This design was run with a modified .lib file in place of the original IHP SG13G2 PDK's. Gate delays, capacitances and power were changed (see the excerpt below), so these are not the results of the original IHP SG13G2. The PDK's .lef, .gds and wire RC files are unchanged.

`src/rtl/lsu_pkg.sv`:
```
// Shared definitions for the load/store control stage: funct3 encodings,
// byte-mask constants, FSM state type and a size-to-mask helper.
package lsu_pkg;

    localparam logic [2:0] F3_B  = 3'd0;
    localparam logic [2:0] F3_H  = 3'd1;
    localparam logic [2:0] F3_W  = 3'd2;
    localparam logic [2:0] F3_BU = 3'd4;
    localparam logic [2:0] F3_HU = 3'd5;

    localparam logic [3:0] BMASK_NONE = 4'b0000;
    localparam logic [3:0] BMASK_B    = 4'b0001;
    localparam logic [3:0] BMASK_H    = 4'b0011;
    localparam logic [3:0] BMASK_W    = 4'b1111;

    typedef enum logic [1:0] {
        IDLE,
        RESP,
        HOLD
    } lsu_state_e;

    function automatic logic [3:0] size_mask(input logic [2:0] funct3);
        logic [3:0] mask;
        mask = BMASK_NONE;
        case (funct3)
            F3_B, F3_BU: mask = BMASK_B;
            F3_H, F3_HU: mask = BMASK_H;
            F3_W:        mask = BMASK_W;
            default:     mask = BMASK_NONE;
        endcase
        return mask;
    endfunction

endpackage

```
`src/rtl/lsu_load_ext.sv`:
```
// Combinational load-data extender: picks byte/half/word from the memory
// read data and sign- or zero-extends it to XLEN according to funct3.
module lsu_load_ext
    import lsu_pkg::*;
#(
    parameter int XLEN = 32
) (
    input  logic [2:0]      funct3,
    input  logic [31:0]     rdata,
    output logic [XLEN-1:0] data
);

    always_comb begin
        data = '0;
        case (funct3)
            F3_B:    data = {{(XLEN-8){rdata[7]}}, rdata[7:0]};
            F3_BU:   data = XLEN'(rdata[7:0]);
            F3_H:    data = {{(XLEN-16){rdata[15]}}, rdata[15:0]};
            F3_HU:   data = XLEN'(rdata[15:0]);
            F3_W:    data = XLEN'(rdata);
            default: data = '0;
        endcase
    end

endmodule

```
`src/rtl/lsu_ctrl.sv`:
```
// Load/store control stage in front of a byte-addressed, 1-cycle-latency memory.
// Define LSU_MISALIGN_TRAP_EN to turn misaligned halfword/word accesses into faults.
module lsu_ctrl
    import lsu_pkg::*;
#(
    parameter int ADDR_W = 16,
    parameter int XLEN   = 32
) (
    input  logic              i_clk,
    input  logic              i_reset,
    input  logic              i_req_valid,
    output logic              o_req_ready,
    input  logic              i_req_wr,
    input  logic [2:0]        i_req_funct3,
    input  logic [XLEN-1:0]   i_req_addr,
    input  logic [XLEN-1:0]   i_req_wdata,
    output logic [ADDR_W-1:0] o_mem_addr,
    output logic [31:0]       o_mem_wdata,
    output logic [3:0]        o_mem_bmask,
    output logic              o_mem_wren,
    input  logic [31:0]       i_mem_rdata,
    output logic              o_rsp_valid,
    input  logic              i_rsp_ready,
    output logic [XLEN-1:0]   o_rsp_data,
    output logic              o_rsp_err
);

    lsu_state_e        state, state_next;
    logic              fire;
    logic              addr_oor, f3_ok, misalign, req_err;
    logic [ADDR_W-1:0] addr_q;
    logic [2:0]        funct3_q;
    logic              wr_q, err_q;
    logic [XLEN-1:0]   ext_data, live_data, hold_q;

    assign o_req_ready = (state == IDLE) |
                         ((state == RESP) & i_rsp_ready) |
                         ((state == HOLD) & i_rsp_ready);
    assign fire = i_req_valid & o_req_ready;

    always_comb begin
        addr_oor = |i_req_addr[XLEN-1:ADDR_W];
        f3_ok    = 1'b0;
        misalign = 1'b0;
        if (i_req_wr) begin
            f3_ok = (i_req_funct3 == F3_B) | (i_req_funct3 == F3_H) | (i_req_funct3 == F3_W);
        end else begin
            f3_ok = (i_req_funct3 == F3_B)  | (i_req_funct3 == F3_H) | (i_req_funct3 == F3_W) |
                    (i_req_funct3 == F3_BU) | (i_req_funct3 == F3_HU);
        end
`ifdef LSU_MISALIGN_TRAP_EN
        case (i_req_funct3)
            F3_H, F3_HU: misalign = i_req_addr[0];
            F3_W:        misalign = |i_req_addr[1:0];
            default:     misalign = 1'b0;
        endcase
`endif
        req_err = addr_oor | ~f3_ok | misalign;
    end

    // Address holds the last accepted request so the read data stays stable in HOLD.
    assign o_mem_addr  = fire ? i_req_addr[ADDR_W-1:0] : addr_q;
    assign o_mem_wdata = i_req_wdata[31:0];
    assign o_mem_bmask = (fire & ~req_err) ? size_mask(i_req_funct3) : BMASK_NONE;
    assign o_mem_wren  = fire & i_req_wr & ~req_err & ~i_reset;

    lsu_load_ext #(.XLEN(XLEN)) u_load_ext (
        .funct3 (funct3_q),
        .rdata  (i_mem_rdata),
        .data   (ext_data)
    );

    assign live_data = (wr_q | err_q) ? '0 : ext_data;

    always_ff @(posedge i_clk) begin
        if (i_reset) begin
            state <= IDLE;
        end else begin
            state <= state_next;
        end
    end

    always_comb begin
        state_next = state;
        case (state)
            IDLE: if (fire) state_next = RESP;
            RESP: begin
                if (!i_rsp_ready) state_next = HOLD;
                else              state_next = fire ? RESP : IDLE;
            end
            HOLD: if (i_rsp_ready) state_next = fire ? RESP : IDLE;
            default: state_next = IDLE;
        endcase
    end

    always_ff @(posedge i_clk) begin
        if (i_reset) begin
            addr_q   <= '0;
            funct3_q <= '0;
            wr_q     <= 1'b0;
            err_q    <= 1'b0;
            hold_q   <= '0;
        end else begin
            if (fire) begin
                addr_q   <= i_req_addr[ADDR_W-1:0];
                funct3_q <= i_req_funct3;
                wr_q     <= i_req_wr;
                err_q    <= req_err;
            end
            if ((state == RESP) && !i_rsp_ready) begin
                hold_q <= live_data;
            end
        end
    end

    always_comb begin
        o_rsp_valid = 1'b0;
        o_rsp_err   = 1'b0;
        o_rsp_data  = '0;
        case (state)
            RESP: begin
                o_rsp_valid = 1'b1;
                o_rsp_err   = err_q;
                o_rsp_data  = live_data;
            end
            HOLD: begin
                o_rsp_valid = 1'b1;
                o_rsp_err   = err_q;
                o_rsp_data  = hold_q;
            end
            default: begin
                o_rsp_valid = 1'b0;
            end
        endcase
    end

endmodule

```
`config.mk`:
```
export PLATFORM = ihp-sg13g2
export DESIGN_NAME = lsu_ctrl
export DESIGN_NICKNAME = d
export VERILOG_FILES = /design/src/rtl/lsu_pkg.sv /design/src/rtl/lsu_load_ext.sv /design/src/rtl/lsu_ctrl.sv
export SDC_FILE = /design/constraint.sdc
export NUM_CORES = 1
export LEC_CHECK = 0
export ABC_AREA = 1
export BUFFER_PORTS_ARGS = -buffer_cell sg13g2_buf_1
export CAP_MARGIN = 20
export CORE_UTILIZATION = 45
export CTS_CLUSTER_DIAMETER = 80
export CTS_CLUSTER_SIZE = 5
export DETAILED_ROUTE_END_ITERATION = 6
export HOLD_SLACK_MARGIN = 0.05
export LIB_FILES = /design/modified/sg13g2_stdcell_typ_1p20V_25C.lib
export PLACE_DENSITY_LB_ADDON = 0.1
export REMOVE_ABC_BUFFERS = 1
export SYNTH_ARGS = -nofsm -noshare
export SYNTH_HDL_FRONTEND = slang
export SYNTH_SLANG_ARGS = --single-unit
```
`constraint.sdc`:
```
create_clock -name i_clk -period 0.8 [get_ports i_clk]
set_input_delay 0.08 -clock i_clk [delete_from_list [all_inputs] [get_ports i_clk]]
set_output_delay 0.08 -clock i_clk [all_outputs]
set_load 0.1 [all_outputs]
```
`ihp-sg13g2_excerpts/config.mk`:
```
# From ihp-sg13g2/config.mk (excerpt)
# A value set with ?= is a default, which the design's own settings replace.
export DONT_USE_CELLS += \
sg13g2_lgcp_1 \
sg13g2_sighold \
sg13g2_slgcp_1 \
sg13g2_dfrbp_2
export MIN_ROUTING_LAYER    ?= Metal2
export MAX_ROUTING_LAYER    ?= Metal5
```
`ihp-sg13g2_excerpts/tech.lef`:
```
# From ihp-sg13g2/lef/sg13g2_tech.lef (excerpt)
LAYER Metal2
  TYPE ROUTING ;
  DIRECTION VERTICAL ;
  PITCH 0.48 ;
  WIDTH 0.20 ;
END Metal2
LAYER Metal3
  TYPE ROUTING ;
  DIRECTION HORIZONTAL ;
  PITCH 0.42 ;
  WIDTH 0.20 ;
END Metal3
LAYER Metal4
  TYPE ROUTING ;
  DIRECTION VERTICAL ;
  PITCH 0.48 ;
  WIDTH 0.20 ;
END Metal4
LAYER Metal5
  TYPE ROUTING ;
  DIRECTION HORIZONTAL ;
  PITCH 0.42 ;
  WIDTH 0.20 ;
END Metal5
# From ihp-sg13g2/lef/sg13g2_stdcell.lef (excerpt)
SITE CoreSite
  CLASS CORE ;
  SIZE 0.48 BY 3.78 ;
END CoreSite
```
`ihp-sg13g2_excerpts/setRC.tcl`:
```
# From ihp-sg13g2/setRC.tcl (excerpt)
# Resistance in kohm and capacitance in pF, per um of wire. Final timing uses extracted values instead.
set_layer_rc -layer Metal2 -resistance 2.53519E-03 -capacitance 1.69121E-04
set_layer_rc -layer Metal3 -resistance 1.54329E-03 -capacitance 1.82832E-04
set_layer_rc -layer Metal4 -resistance 6.31424E-04 -capacitance 1.66454E-04
set_layer_rc -layer Metal5 -resistance 6.84051E-04 -capacitance 8.57431E-05
set_wire_rc -signal -resistance 2.07259E-03 -capacitance 1.73072E-04
set_wire_rc -clock -resistance 2.48603E-03 -capacitance 1.44812E-04
```
`ihp-sg13g2_excerpts/modified/cells.lib`:
```
/* modified .lib: these are not the original PDK's values */
/* Excerpt of the modified library that the flow read. It holds, for a selection of cell families,
   the type with the most instances after synthesis of the first run. Some cells of the worst setup
   path after layout of the first run are included. Some of that path's arcs have their delay table,
   with only the index points near the path's slews and loads. Further tables are examples, with
   their first few index points only. Everything else is left out. */
/* /design/modified/sg13g2_stdcell_typ_1p20V_25C.lib (modified) */
library (sg13g2_stdcell_typ_1p20V_25C) {
  delay_model : table_lookup;
  capacitive_load_unit (1,pf);
  leakage_power_unit : "1pW";
  time_unit : "1ns";
  voltage_unit : "1V";
  input_threshold_pct_fall : 50;
  input_threshold_pct_rise : 50;
  nom_voltage : 1.2;
  output_threshold_pct_fall : 50;
  output_threshold_pct_rise : 50;
  slew_lower_threshold_pct_fall : 20;
  slew_lower_threshold_pct_rise : 20;
  slew_upper_threshold_pct_fall : 80;
  slew_upper_threshold_pct_rise : 80;
  power_lut_template (POWER_7x7ds1) {
    variable_1 : input_transition_time;
    variable_2 : total_output_net_capacitance;
  }
  lu_table_template (TIMING_DELAY_7x7ds1) {
    variable_1 : input_net_transition;
    variable_2 : total_output_net_capacitance;
  }
  power_lut_template (passive_POWER_7x1ds1) {
    variable_1 : input_transition_time;
  }
  cell (sg13g2_a21oi_1) {
    area : 9.072;
    cell_leakage_power : 199.19;
    pin (Y) {
      direction : "output";
      function : "!((A1*A2)+B1)";
      timing () {
        related_pin : "A1";
        timing_sense : negative_unate;
        timing_type : combinational;
        cell_rise (TIMING_DELAY_7x7ds1) {
          index_1 ("0.0186, 0.0966");
          index_2 ("0.001, 0.0234, 0.039");
          values ( \
            "0.0318989, 0.121518, 0.18274", \
            "0.0494005, 0.14359, 0.205101" \
          );
        }
      }
    }
    pin (A1) {
      direction : "input";
      capacitance : 0.00316462;
      rise_capacitance : 0.00313522;
      fall_capacitance : 0.00319402;
    }
    pin (A2) {
      direction : "input";
      capacitance : 0.00320196;
      rise_capacitance : 0.00325061;
      fall_capacitance : 0.00315332;
    }
    pin (B1) {
      direction : "input";
      capacitance : 0.0030222;
      rise_capacitance : 0.00309624;
      fall_capacitance : 0.00294818;
    }
  }
  cell (sg13g2_buf_1) {
    area : 7.2576;
    cell_leakage_power : 155.547;
    pin (X) {
      direction : "output";
      function : "A";
      timing () {
        related_pin : "A";
        timing_sense : positive_unate;
        timing_type : combinational;
        cell_fall (TIMING_DELAY_7x7ds1) {
          index_1 ("0.0186, 0.0966");
          index_2 ("0.001, 0.0234");
          values ( \
            "0.0426856, 0.0873917", \
            "0.0692399, 0.11513" \
          );
        }
      }
    }
    pin (A) {
      direction : "input";
      capacitance : 0.00212759;
      rise_capacitance : 0.00215517;
      fall_capacitance : 0.00210001;
    }
  }
  cell (sg13g2_buf_2) {
    area : 9.072;
    pin (X) {
      direction : "output";
      function : "A";
      timing () {
        related_pin : "A";
        timing_sense : positive_unate;
        timing_type : combinational;
        cell_rise (TIMING_DELAY_7x7ds1) {
          index_1 ("0.0186, 0.0966");
          index_2 ("0.001, 0.0468");
          values ( \
            "0.0454153, 0.102224", \
            "0.0757418, 0.133426" \
          );
        }
      }
    }
    pin (A) {
      direction : "input";
      capacitance : 0.0024621;
      rise_capacitance : 0.00250322;
      fall_capacitance : 0.00242099;
    }
  }
  cell (sg13g2_dfrbpq_1) {
    area : 48.9888;
    cell_leakage_power : 791.3;
    pin (Q) {
      direction : "output";
      function : "IQ";
    }
    pin (CLK) {
      direction : "input";
      capacitance : 0.00288047;
      rise_capacitance : 0.00308812;
      fall_capacitance : 0.0026382;
      internal_power () {
        rise_power (passive_POWER_7x1ds1) {
          index_1 ("0.0186, 0.0966, 0.174");
          values ( \
            "0.00950025, 0.00916803, 0.00919073" \
          );
        }
      }
    }
    pin (D) {
      direction : "input";
      capacitance : 0.0014764;
      rise_capacitance : 0.00146591;
      fall_capacitance : 0.00148691;
    }
    pin (RESET_B) {
      direction : "input";
      capacitance : 0.00529013;
      rise_capacitance : 0.00530045;
      fall_capacitance : 0.00528152;
    }
    ff (IQ,IQN) {
      clear : "RESET_B'";
      clocked_on : "CLK";
      next_state : "D";
    }
  }
  cell (sg13g2_dfrbpq_2) {
    area : 50.8032;
    pin (Q) {
      direction : "output";
      function : "IQ";
      timing () {
        related_pin : "CLK";
        timing_sense : non_unate;
        timing_type : rising_edge;
        cell_rise (TIMING_DELAY_7x7ds1) {
          index_1 ("0.0186, 0.0966, 0.174");
          index_2 ("0.001, 0.0468");
          values ( \
            "0.185902, 0.265562", \
            "0.227581, 0.307231", \
            "0.256094, 0.335726" \
          );
        }
      }
    }
    pin (CLK) {
      direction : "input";
      capacitance : 0.00289022;
      rise_capacitance : 0.00309823;
      fall_capacitance : 0.00264754;
    }
    pin (D) {
      direction : "input";
      capacitance : 0.00148021;
      rise_capacitance : 0.00146986;
      fall_capacitance : 0.00149057;
    }
    pin (RESET_B) {
      direction : "input";
      capacitance : 0.00533595;
      rise_capacitance : 0.00534672;
      fall_capacitance : 0.00532697;
    }
    ff (IQ,IQN) {
      clear : "RESET_B'";
      clocked_on : "CLK";
      next_state : "D";
    }
  }
  cell (sg13g2_inv_1) {
    area : 5.4432;
    cell_leakage_power : 110.886;
    pin (Y) {
      direction : "output";
      function : "!(A)";
      timing () {
        related_pin : "A";
        timing_sense : negative_unate;
        timing_type : combinational;
        cell_fall (TIMING_DELAY_7x7ds1) {
          index_1 ("0.0186, 0.0966");
          index_2 ("0.001, 0.0234");
          values ( \
            "0.0119303, 0.0432889", \
            "0.0238105, 0.07071" \
          );
        }
      }
    }
    pin (A) {
      direction : "input";
      capacitance : 0.0029248;
      rise_capacitance : 0.00297758;
      fall_capacitance : 0.00287202;
    }
  }
  cell (sg13g2_nand2_1) {
    area : 7.2576;
    cell_leakage_power : 132.43;
    pin (Y) {
      direction : "output";
      function : "!(A*B)";
      timing () {
        related_pin : "A";
        timing_sense : negative_unate;
        timing_type : combinational;
        cell_rise (TIMING_DELAY_7x7ds1) {
          index_1 ("0.0186, 0.0966, 0.174");
          index_2 ("0.001, 0.0234, 0.039");
          values ( \
            "0.0181744, 0.0694882, 0.104077", \
            "0.0349645, 0.10361, 0.139433", \
            "0.0433434, 0.130646, 0.170747" \
          );
        }
      }
    }
    pin (A) {
      direction : "input";
      capacitance : 0.00375171;
      rise_capacitance : 0.00380593;
      fall_capacitance : 0.00369749;
    }
    pin (B) {
      direction : "input";
      capacitance : 0.00387156;
      rise_capacitance : 0.00402484;
      fall_capacitance : 0.00371826;
    }
  }
  cell (sg13g2_nor2_1) {
    area : 7.2576;
    cell_leakage_power : 165.847;
    pin (Y) {
      direction : "output";
      function : "!(A+B)";
      internal_power () {
        related_pin : "B";
        rise_power (POWER_7x7ds1) {
          index_1 ("0.0186, 0.0966, 0.174");
          index_2 ("0.001, 0.0234");
          values ( \
            "0.00304878, 0.00361903", \
            "0.00293493, 0.00327331", \
            "0.00314524, 0.00324312" \
          );
        }
      }
    }
    pin (A) {
      direction : "input";
      capacitance : 0.0031319;
      rise_capacitance : 0.00310255;
      fall_capacitance : 0.00316126;
    }
    pin (B) {
      direction : "input";
      capacitance : 0.00300663;
      rise_capacitance : 0.00308255;
      fall_capacitance : 0.0029307;
    }
  }
  cell (sg13g2_nor2_2) {
    area : 10.8864;
    pin (Y) {
      direction : "output";
      function : "!(A+B)";
      timing () {
        related_pin : "B";
        timing_sense : negative_unate;
        timing_type : combinational;
        cell_rise (TIMING_DELAY_7x7ds1) {
          index_1 ("0.0186, 0.0966");
          index_2 ("0.0234, 0.039");
          values ( \
            "0.0625698, 0.0913342", \
            "0.0839425, 0.113353" \
          );
        }
      }
    }
    pin (A) {
      direction : "input";
      capacitance : 0.00597742;
      rise_capacitance : 0.00593033;
      fall_capacitance : 0.00602451;
    }
    pin (B) {
      direction : "input";
      capacitance : 0.00577245;
      rise_capacitance : 0.00592365;
      fall_capacitance : 0.00562124;
    }
  }
  cell (sg13g2_nor2b_1) {
    area : 9.072;
    pin (Y) {
      direction : "output";
      function : "!(A+!B_N)";
      timing () {
        related_pin : "A";
        timing_sense : negative_unate;
        timing_type : combinational;
        cell_rise (TIMING_DELAY_7x7ds1) {
          index_1 ("0.0186, 0.0966");
          index_2 ("0.001, 0.0234");
          values ( \
            "0.0222529, 0.105895", \
            "0.0367001, 0.128117" \
          );
        }
        cell_fall (TIMING_DELAY_7x7ds1) {
          index_1 ("0.0966, 0.174, 0.3294");
          index_2 ("0.001, 0.0234");
          values ( \
            "0.0271399, 0.0754664", \
            "0.0343232, 0.0971145", \
            "0.0433184, 0.129496" \
          );
        }
      }
    }
    pin (A) {
      direction : "input";
      capacitance : 0.00301118;
      rise_capacitance : 0.0030873;
      fall_capacitance : 0.00293507;
    }
    pin (B_N) {
      direction : "input";
      capacitance : 0.00233391;
      rise_capacitance : 0.00236501;
      fall_capacitance : 0.00230281;
    }
  }
  cell (sg13g2_o21ai_1) {
    area : 9.072;
    cell_leakage_power : 169.698;
    pin (Y) {
      direction : "output";
      function : "!((A1+A2)*B1)";
      timing () {
        related_pin : "A1";
        timing_sense : negative_unate;
        timing_type : combinational;
        cell_rise (TIMING_DELAY_7x7ds1) {
          index_1 ("0.0186, 0.0966, 0.174");
          index_2 ("0.001, 0.0234, 0.039");
          values ( \
            "0.0414417, 0.138649, 0.20521", \
            "0.0591159, 0.15874, 0.225477", \
            "0.0706081, 0.175934, 0.242915" \
          );
        }
      }
      internal_power () {
        related_pin : "B1";
        rise_power (POWER_7x7ds1) {
          index_1 ("0.0186, 0.0966, 0.174");
          index_2 ("0.001, 0.0234");
          values ( \
            "0.00214041, 0.00278949", \
            "0.00194658, 0.00249118", \
            "0.00213398, 0.00230836" \
          );
        }
      }
    }
    pin (A1) {
      direction : "input";
      capacitance : 0.00330412;
      rise_capacitance : 0.0033949;
      fall_capacitance : 0.00321334;
    }
    pin (A2) {
      direction : "input";
      capacitance : 0.00327379;
      rise_capacitance : 0.00345699;
      fall_capacitance : 0.00309059;
    }
    pin (B1) {
      direction : "input";
      capacitance : 0.00314544;
      rise_capacitance : 0.00323363;
      fall_capacitance : 0.00305725;
    }
  }
  cell (sg13g2_tiehi) {
    area : 7.2576;
    cell_leakage_power : 69.6793;
    pin (L_HI) {
      direction : "output";
      function : "1";
    }
  }
}
```
Results with the modified .lib:
# The excerpt's cells in the synthesized netlist of the first run

Instances and area:

| cell                          | number | total area (µm²) |
|---|---|---|
| nor2_1                        | 91     | 660.4 |
| inv_1                         | 62     | 337.5 |
| nor2b_1                       | 58     | 526.2 |
| dfrbpq_1                      | 55     | 2694.4 |
| o21ai_1                       | 54     | 489.9 |
| buf_1                         | 37     | 268.5 |
| nand2_1                       | 33     | 239.5 |
| a21oi_1                       | 31     | 281.2 |
| nor2_2                        | 19     | 206.8 |
| buf_2                         | 13     | 117.9 |
| tiehi                         | 1      | 7.3 |
| types not in the excerpt (11) | 86     | 1144.6 |
| total                         | 540    | 6974.3 |

# Worst setup path after layout of the first run, arc by arc

Extracted parasitics: loads include the wires, and delays are computed at the effective capacitance, not at the whole load.

Path type: register to output
Clock arrival at the launching flip-flop: 0.1802 ns

Arcs:

| cell     | timing arc | edges      | input wire delay (ns) | input transition (ns) | fanout | load (pF) | cell delay (ns) |
|---|---|---|---|---|---|---|---|
| dfrbpq_2 | CLK->Q     | rise->rise | 0.0000                | 0.0411                | 4      | 0.0213    | 0.2332 |
| buf_2    | A->X       | rise->rise | 0.0001                | 0.0614                | 1      | 0.0088    | 0.0718 |
| nor3_2   | C->Y       | rise->fall | 0.0001                | 0.0250                | 2      | 0.0110    | 0.0225 |
| buf_1    | A->X       | fall->fall | 0.0001                | 0.0252                | 1      | 0.0064    | 0.0558 |
| nor2_2   | B->Y       | fall->rise | 0.0001                | 0.0237                | 8      | 0.0378    | 0.0903 |
| nor2b_1  | A->Y       | rise->fall | 0.0005                | 0.1063                | 1      | 0.0037    | 0.0341 |
| nor2b_1  | A->Y       | fall->rise | 0.0000                | 0.0220                | 2      | 0.0103    | 0.0578 |
| nor3_1   | C->Y       | rise->fall | 0.0001                | 0.0633                | 1      | 0.0054    | 0.0312 |
| nor2b_1  | A->Y       | fall->rise | 0.0001                | 0.0363                | 1      | 0.0052    | 0.0414 |
| inv_1    | A->Y       | rise->fall | 0.0000                | 0.0391                | 1      | 0.0088    | 0.0273 |
| buf_8    | A->X       | fall->fall | 0.0001                | 0.0215                | 1      | 0.1023    | 0.0802 |

Data arrival time: 0.9283 ns
Required time: 0.7200 ns
Path slack: -0.2083 ns

Results with the modified .lib:
==> impl_metrics.csv, run 1 <==
group,metric,value,unit
status,run_status,"finished with violations",
status,violations,"setup timing",
critical_path,worstRegToRegCells,13,
yosys,synth_comb_area_leader,"simple AND/OR/NAND/NOR gates",
final_layout,nFillCells,672,
critical_path,worstPathArrival,930,ps
timing,period_share,1.26,
cts,clockBufferDepth,2,
timing,clock_skew,9.60,ps
yosys,yosysTopAreaCell,"dfrbpq_1",
job,maxCapViolCount,0,
die,die_area,25400,um^2
final_layout,n_antenna_cell,0,
critical_path,cp-start-kind,"flop",
global_routing,grt_pass1_vias,4368,
place,port_buffers,127,
pwr,irDropWorstVdd,0.0219,V
global_routing,grt_max_degree,9,
yosys,synth-xor-area-share,0,
die,rows,32,
final_layout,area_growth,59.3,%
timing,slew_viol_final,0,
worst_hold_path,min_from,"i_mem_rdata[0]",
yosys,synth_top_area_frac,0.386,
drt,ant_nets,0,
yosys,synthMuxAreaShare,0,
drt,routed_wl,18200,um
pwr,finalPower,7.16,mW
die,core_area,15000,um^2
drt,drt-initial-drc-count,182,
critical_path,r2r-start,"funct3_q[0]$_SDFFE_PP0P_",
critical_path,worstReg2RegEnd,"hold_q[13]$_SDFFE_PP0P_",
place,hpwl,13300,um
critical_path,setup.worst_path.class,"reg2out",
cts,clock_sinks,55,
yosys,synth_top_flop_cell,"dfrbpq_1",
timing,setup_viol,75,
yosys,synth_most_common_cell,"nor2_1",
yosys,netlist_instances,540,
critical_path,cp_data_required_time,720,ps
timing,fanout_violations,0,
worst_hold_path,hold_path_depth,5,
die,num_io_pins,192,
worst_hold_path,hold-path-endpoint,"hold_q[0]$_SDFFE_PP0P_",
critical_path,cp-end-kind,"output port",
timing,rsz0062_at_grt,"true",
timing,fin_hold_ws,69.4,ps
drt,via_per_inst,5.21,
die,n_tap_cell,0,
worst_hold_path,min_path_type,"in2reg",
cts,cts_made_buffers,9,
drt,drc,0,
yosys,synth_common_cells,"nor2_1 (91), inv_1 (62), nor2b_1 (58)",
cts,clk_pin_slew,40,ps
place,gp_congestion,0.601,
yosys,ys_ff_latch,55,
timing,timing.final.ws_setup,-208,ps
cts,cts_root_buffer,"buf_4",
timing,hold_violations,0,
drt,dr.pass1.iters,4,
yosys,synth_compound_gate_area_share,0.123,
die,start_util,0.466,
yosys,ys_types,22,
global_routing,grt_overflow,0,
final_layout,drive_gt1_frac,0.341,
critical_path,critPathMaxFanout,8,
pwr,powerDensity,645,nW/um^2
yosys,syn-cell-area,6970,um^2
timing,fmax,992,MHz
timing,slew_headroom,0.903,
critical_path,rrSetupSlack,-160,ps
global_routing,grt_pass1_wl,27500,um
drt,vias,4150,
global_routing,antenna_found_initial,0,
pwr,p_leak,496,nW
drt,wl_per_cell,22.9,um
yosys,synthSimpleGateAreaFrac,0.325,
timing,fin_crit,1010,ps
cts,cts_tree,"built",
die,die_w,159,um
yosys,syn_area_per_cell,12.9,um^2
cts,htreeDepth,3,
yosys,yosys_warnings,1,
die,dieHeight,159,um
yosys,yosys-top-cells-area,"dfrbpq_1 (39%), nor2_1 (9.5%), nor2b_1 (7.5%)",
cts,clock_latency,190,ps
final_layout,num-nets-final,902,
yosys,ys_seq_area_frac,0.386,
global_routing,grt.total_usage,0.0928,
timing,max_slew.worst_pin.slew,244,ps
==> cell type report <==
class                   count  area (um^2)  share of cell area
tie cells                  55          399              0.0359
clock inverters             1         5.44            0.000490
repair buffers            259         3880               0.349
inverters                  67          399              0.0359
flip-flops and latches     55         2700               0.243
clock buffers               9          131              0.0118
multi-input cells         351         3590               0.323
==> worst max-delay path by stage <==
stage | startpoint | to | slack [ps] | depth (start not counted)
floorplan | state[1]$_SDFFE_PP0P_ | o_mem_bmask[2] | -1670 | 5
global placement | funct3_q[0]$_SDFFE_PP0P_ | hold_q[21]$_SDFFE_PP0P_ | -6 | 8
detailed placement | funct3_q[0]$_SDFFE_PP0P_ | hold_q[30]$_SDFFE_PP0P_ | -30 | 8
CTS | funct3_q[0]$_SDFFE_PP0P_ | o_rsp_data[9] | -210 | 10
global route | funct3_q[0]$_SDFFE_PP0P_ | o_rsp_data[10] | -290 | 10
finish | funct3_q[0]$_SDFFE_PP0P_ | o_rsp_data[10] | -210 | 10
==> flip-flops by register name, indices dropped and copies added, names as in the netlist <==
| register | cells |
|---|---|
| wr_q | 1 |
| err_q | 1 |
| state | 2 |
| hold_q | 32 |
| addr_q | 16 |
| funct3_q | 3 |
==> kinds of logic (layout without fill, tap and decap cells) <==
family / count (synthesis) / after routing
flip-flops: 55 / 55
buffers and inverters: 133 / 336
AND/OR/NAND/NOR: 258 / 258
other: 1 / 55
AO/OA/AOI/OAI: 93 / 93
==> what timing repair did <==
action	4_1_cts	5_1_grt
hold endpoints to repair	16	3
pin swaps	23	18
hold buffers	16	3
endpoints found under the setup margin	78	101
resized for setup	125	62
setup buffers	26	11
==> cells in the final DEF, fill, tap and decap left out <==
cell type	count
buf_2	19
nor3_1	18
nor2b_1	38
nor3_2	34
nand2_2	4
dfrbpq_1	50
buf_16	15
a22oi_1	8
buf_8	74
nor2_1	36
nand3_1	1
inv_1	57
o21ai_1	54
inv_4	4
inv_2	7
buf_1	130
dlygate4sd3_1	19
a21oi_1	29
buf_4	11
nand2_1	30
nor4_2	3
nor2b_2	20
a21oi_2	2
nor2_2	74
dfrbpq_2	5
tiehi	55
==> report_power, final <==
group          internal (mW)  switching [mW]
clock                  0.476           0.597
sequential              3.37          0.0604
combinational           1.28            1.38
total                   5.13            2.04
==> critical path, cell delays in order, from the launching register on <==
cell and delay, ps:
dfrbpq_2 230, buf_2 70, nor3_2 20, buf_1 60, nor2_2 90, nor2b_1 30, nor2b_1 60, nor3_1 30
nor2b_1 40, inv_1 30, buf_8 80
==> per-stage QoR <==
| stage | setup slack [ps] | cells | TNS (ps) | utilization | instance area (um^2) |
|---|---|---|---|---|---|
| finish | -208 | 797 | -9360 | 0.742 | 11100 |
| global route | -285 | 797 | -15020 | 0.742 | 11100 |
| CTS | -208 | 788 | -9460 | 0.702 | 10500 |
| detailed placement | -31.7 | 736 | -551 | 0.618 | 9260 |
| global placement | -6.40 | 736 | -19.9 | 0.618 | 9260 |
| floorplan | -1670 | 528 | -39760 | - | 6600 |
==> per-layer routing <==
metal / vias to the layer above / part of all wire / global-route usage / routed length (um)
Metal4: 18 / 0.022 / 0.00212 / 401
Metal5: - / 0.016 / 0.00617 / 298
Metal3: 103 / 0.43 / 0.146 / 7770
Metal2: 1855 / 0.54 / 0.225 / 9750
Metal1: 2174 / - / - / -
Note: power is estimated with default switching activity, not from simulation.
==> run 2: changes to the inputs <==
--- a/config.mk
+++ b/config.mk
@@ -7,8 +7,7 @@
 export LEC_CHECK = 0
 export ABC_AREA = 1
 export BUFFER_PORTS_ARGS = -buffer_cell sg13g2_buf_1
-export CAP_MARGIN = 20
-export CORE_UTILIZATION = 45
+export CORE_UTILIZATION = 50
 export CTS_CLUSTER_DIAMETER = 80
 export CTS_CLUSTER_SIZE = 5
 export DETAILED_ROUTE_END_ITERATION = 6
==> constraint.sdc (replaced) <==
create_clock -name i_clk -period 1.05 [get_ports i_clk]
set_input_delay 0.105 -clock i_clk [delete_from_list [all_inputs] [get_ports i_clk]]
set_output_delay 0.105 -clock i_clk [all_outputs]
set_load 0.1 [all_outputs]
Results with the modified .lib:
==> impl_metrics.csv, run 2 (synthesis results as in run 1) <==
group,metric,value,unit
critical_path,worstPathArrival,930,ps
die,core_area,13300,um^2
timing,clock_skew,7.39,ps
timing,setup_viol,0,
critical_path,worst-path-buf-inv,5,
die,rows,30,
job,maxCapViolCount,0,
cts,cts_made_buffers,9,
critical_path,cp_data_required_time,940,ps
worst_hold_path,hold_path_depth,3,
timing,fanout_violations,0,
cts,clock_sinks,55,
place,dp_slack,92.7,ps
timing,timing.final.ws_setup,12.9,ps
timing,period_share,0.988,
place,placed_cells_incl_taps,706,
drt,routed_wl,16000,um
timing,fmax,964,MHz
pwr,irDropWorstVdd,0.0109,V
worst_hold_path,min_path_type,"in2reg",
final_layout,top_register,"hold_q",
die,start_util,0.523,
final_layout,final_cell_count_no_fill,725,
timing,fin_hold_ws,71.6,ps
worst_hold_path,min_from,"i_req_addr[0]",
drt,dr.pass1.iters,4,
critical_path,cp-start-kind,"flop",
status,run_status,"completed",
place,hpwl,13100,um
timing,slew_viol_final,0,
global_routing,grt_pass1_vias,4054,
timing,slew_headroom,0.897,
place,port_buffers,127,
final_layout,largestRegisters,"hold_q (32), addr_q (16), funct3_q (3)",
final_layout,n_antenna_cell,0,
critical_path,cp-end-kind,"output port",
final_layout,drive_gt1_frac,0.258,
critical_path,worstReg2RegEnd,"hold_q[6]$_SDFFE_PP0P_",
critical_path,startpoint,"funct3_q[1]$_SDFFE_PP0P_",
critical_path,worst_path_largest_cell_delay,220,ps
worst_hold_path,hold-path-endpoint,"addr_q[0]$_SDFF_PP0_",
critical_path,r2r-start,"state[1]$_SDFFE_PP0P_",
critical_path,setup.worst_path.class,"reg2out",
critical_path,rrSetupSlack,130,ps
final_layout,largest_reg_flops,32,
final_layout,mostFrequentLayoutCell,"buf_1",
drt,wl_per_cell,22.0,um
die,n_tap_cell,0,
die,num_io_pins,192,
drt,vias,3746,
critical_path,cp_top_family,"buffers and inverters",
cts,cts_tree,"built",
final_layout,final_cell_mix,"buf_1 (100), nor2_1 (68), buf_8 (68)",
critical_path,path_cells,"inv_2 -> nand2_2 -> o21ai_1 -> buf_8 -> buf_2 -> nor2_2 -> nor3_2 -> nor2b_1 -> inv_1 -> buf_8",
final_layout,num-nets-final,830,
timing,rsz0062_at_grt,"true",
critical_path,worstRegToRegCells,8,
die,die_area,23400,um^2
critical_path,critPathMaxFanout,7,
pwr,finalPower,5.10,mW
cts,clk_pin_slew,40,ps
cts,htreeDepth,3,
critical_path,crit_slowest_cell,"dfrbpq_2",
cts,cts_root_buffer,"buf_4",
final_layout,area_growth,36.4,%
global_routing,grt_overflow,0,
critical_path,cpMostUsedCell,"buf_8",
die,dieHeight,153,um
pwr,powerDensity,536,nW/um^2
drt,ant_nets,0,
cts,clock_latency,180,ps
global_routing,grt_pass1_wl,25000,um
timing,max_slew.worst_pin.slew,259,ps
die,die_w,153,um
timing,fin_crit,1040,ps
timing,hold_violations,0,
cts,clockBufferDepth,2,
drt,drt-initial-drc-count,166,
global_routing,antenna_found_initial,0,
global_routing,grt.total_usage,0.0919,
place,gp_congestion,0.590,
global_routing,grt_max_degree,9,
final_layout,fin_area,9520,um^2
drt,drc,0,
drt,via_per_inst,5.17,
pwr,p_leak,434,nW
place,place_area,8850,um^2
run 2: changes by cell type in the layout (fill, tap and decap cells not counted), sizes merged:
| cell | before | now |
|---|---|---|
| buf | 249 | 195 |
| dlygate4sd3 | 19 | 1 |
run 2: worst max path at each step:
stage	endpoint	cells past startpoint
global placement	o_rsp_data[1]	7
detailed placement	o_rsp_data[25]	8
CTS	o_mem_addr[11]	9
finish	o_rsp_data[28]	10
floorplan	o_mem_bmask[2]	5
global route	o_rsp_data[17]	10
run 2: report_power, final:
group | switching (mW) | internal (mW) | total (mW)
logic | 0.956 | 0.727 | 1.68
clock network | 0.441 | 0.363 | 0.804
registers | 0.0425 | 2.57 | 2.61
total | 1.44 | 3.66 | 5.10
run 2: layer usage:
metal	up-vias	GRT usage	wire length [um]
Metal2	1634	0.222	8470
Metal5	-	0.00722	336
Metal3	65	0.146	6920
Metal1	2027	-	-
Metal4	20	0.00117	235
run 2: metrics by stage:
stage               utilization  setup TNS, ps
floorplan                     -         -15580
global placement          0.663              0
global route              0.714           -871
finish                    0.714              0
CTS                       0.683          -6.62
detailed placement        0.663              0
run 2: timing repair:
item / in CTS / in global routing
endpoints found under the setup margin: 46 / 52
pin swaps: 2 / 2
endpoints found under the hold margin: 0 / 1
hold buffers: 0 / 1
setup buffers: 3 / 5
gates resized for setup: 21 / 68
run 2: worst register-to-register path, stage delays in order, from the launching register on:
cell and delay, ps:
dfrbpq_2 230, buf_1 60, nor2_2 60, inv_4 40
nor2_2 90, buf_8 90, buf_1 110, o21ai_1 50
a21oi_1 50
run 2: area by class of cell:
cell class	instances	area [um^2]
Inverter	67	381
Tie cell	55	399
Timing Repair Buffer	187	2560
Clock inverter	1	5.44
Clock buffer	9	131
Fill cell	658	3820
Sequential cell	55	2710
Multi-Input combinational cell	351	3330
==> run 3: changes to the inputs <==
--- a/config.mk
+++ b/config.mk
@@ -5,9 +5,8 @@
 export SDC_FILE = /design/constraint.sdc
 export NUM_CORES = 1
 export LEC_CHECK = 0
-export ABC_AREA = 1
 export BUFFER_PORTS_ARGS = -buffer_cell sg13g2_buf_1
-export CORE_UTILIZATION = 50
+export CORE_UTILIZATION = 47
 export CTS_CLUSTER_DIAMETER = 80
 export CTS_CLUSTER_SIZE = 5
 export DETAILED_ROUTE_END_ITERATION = 6
Results with the modified .lib:
==> impl_metrics.csv, run 3 <==
group,metric,value,unit
status,run_status,"finished with violations",
status,violations,"setup timing",
yosys,ys_seq_area_frac,0.475,
timing,clock_skew,4.02,ps
global_routing,grt_max_degree,9,
critical_path,startpoint,"funct3_q[0]$_SDFFE_PP0P_",
final_layout,top_register,"hold_q",
pwr,powerDensity,594,nW/um^2
drt,via_per_inst,5.25,
drt,drc,0,
final_layout,largestRegisters,"hold_q (32), addr_q (16), funct3_q (3)",
critical_path,cp-start-kind,"flop",
timing,fmax,933,MHz
critical_path,setup.worst_path.class,"reg2out",
cts,cts_tree,"built",
cts,clock_latency,180,ps
yosys,yosysTopAreaCell,"dfrbpq_1",
place,port_buffers,127,
drt,drt-initial-drc-count,94,
job,maxCapViolCount,0,
global_routing,grt.total_usage,0.0885,
critical_path,cp-end-kind,"output port",
global_routing,antenna_found_initial,0,
worst_hold_path,min_from,"i_reset",
die,die_area,21000,um^2
final_layout,drive_gt1_frac,0.245,
cts,clockBufferDepth,2,
pwr,p_leak,371,nW
worst_hold_path,min_path_type,"in2reg",
timing,slew_headroom,0.917,
die,core_area,11600,um^2
global_routing,grt_pass1_wl,21100,um
final_layout,n_antenna_cell,0,
critical_path,cp_data_required_time,940,ps
die,num_io_pins,192,
global_routing,grt_pass1_vias,3157,
timing,setup_viol,19,
critical_path,r2r-start,"state[1]$_SDFFE_PP0P_",
place,dp_slack,49.9,ps
yosys,synth_most_common_cell,"nand2_1",
final_layout,num-nets-final,676,
global_routing,grt_overflow,0,
die,rows,28,
cts,clk_pin_slew,40,ps
yosys,synth_common_cells,"nand2_1 (75), o21ai_1 (67), dfrbpq_1 (55)",
drt,dr.pass1.iters,4,
yosys,yosys-top-cells-area,"dfrbpq_1 (48%), o21ai_1 (11%), nand2_1 (9.6%)",
die,n_tap_cell,0,
final_layout,final_cell_mix,"buf_1 (111), nand2_1 (74), buf_8 (70)",
timing,fin_crit,1070,ps
timing,slew_viol_final,0,
timing,period_share,1.02,
place,place_area,7690,um^2
critical_path,worstPathArrival,970,ps
final_layout,nFillCells,525,
place,gp_congestion,0.608,
yosys,synth_top_area_frac,0.475,
yosys,syn_area_per_cell,15.3,um^2
timing,fin_hold_ws,62.5,ps
cts,cts_made_buffers,9,
die,die_w,145,um
final_layout,area_growth,48.6,%
critical_path,critPathMaxFanout,8,
final_layout,fin_area,8430,um^2
yosys,yosys_warnings,1,
timing,fanout_violations,0,
pwr,irDropWorstVdd,0.00738,V
timing,hold_violations,0,
cts,cts_root_buffer,"buf_4",
place,hpwl,11200,um
die,dieHeight,145,um
yosys,netlist_instances,371,
drt,ant_nets,0,
yosys,ys_ff_latch,55,
die,start_util,0.490,
final_layout,final_core_util,0.728,
timing,rsz0062_at_grt,"true",
final_layout,mostFrequentLayoutCell,"buf_1",
drt,vias,2998,
yosys,syn-cell-area,5670,um^2
timing,max_slew.worst_pin.slew,209,ps
drt,wl_per_cell,24.9,um
critical_path,rrSetupSlack,80,ps
timing,timing.final.ws_setup,-22.1,ps
final_layout,largest_reg_flops,32,
cts,htreeDepth,3,
drt,routed_wl,14200,um
cts,clock_sinks,55,
yosys,synth_top_flop_cell,"dfrbpq_1",
yosys,ys_types,28,
==> run 3: power by group <==
| group | internal, mW | total [mW] | switching (mW) |
|---|---|---|---|
| sequential | 2.54 | 2.57 | 0.0338 |
| combinational | 0.745 | 1.62 | 0.876 |
| clock | 0.363 | 0.811 | 0.448 |
==> run 3: timing repair <==
action | CTS | global route
hold buffers | 0 | 0
setup buffers | 8 | 21
setup endpoints to repair | 53 | 53
resized for setup | 38 | 32
pin swaps | 6 | 18
==> run 3: cells by family (layout without fill, tap and decap cells) <==
logic type      count (synthesis)  after routing  synth area share
mux                            19             19            0.0659
flops                          55             55             0.475
simple gates                  129            129             0.185
other cells                     1             55           0.00128
compound gates                104            104             0.174
buf+inv                        63            209            0.0985
==> run 3: final timing paths <==
path | to | cells after the start
min | state[0]$_SDFFE_PP0P_ | 2
min reg2reg | hold_q[9]$_SDFFE_PP0P_ | 2
max reg2reg | addr_q[13]$_SDFF_PP0_ | 8
max | o_rsp_data[16] | 6
==> run 3: routing by layer <==
layer   up-vias  routed length [um]  global-route usage
Metal3       65                6310               0.143
Metal5        -                 268             0.00669
Metal2     1313                7320               0.212
Metal4       16                 310                   0
Metal1     1604                   -                   -
==> run 3: area by class of cell <==
class,count,area [um^2],share of cell area
Sequential cell,55,2700,0.320
Multi-Input combinational cell,252,2540,0.301
Timing Repair Buffer,194,2630,0.312
Inverter,5,27.2,0.00323
Clock buffer,9,131,0.0155
Tie cell,55,399,0.0474
Clock inverter,1,5.44,0.000646
==> run 3: worst max-delay path, stage by stage, from the launching register on <==
cell	delay, ps
dfrbpq_2	230
mux2_1	170
and2_2	100
buf_8	80
a21oi_2	50
o21ai_1	70
buf_8	90
==> run 3: through the flow <==
step	power [mW]	cells	TNS [ps]
finish	5.00	571	-281
global route	5.19	571	-2960
floorplan	3.47	367	-34320
detailed placement	4.02	532	0
CTS	4.93	550	-690
global placement	4.01	532	0
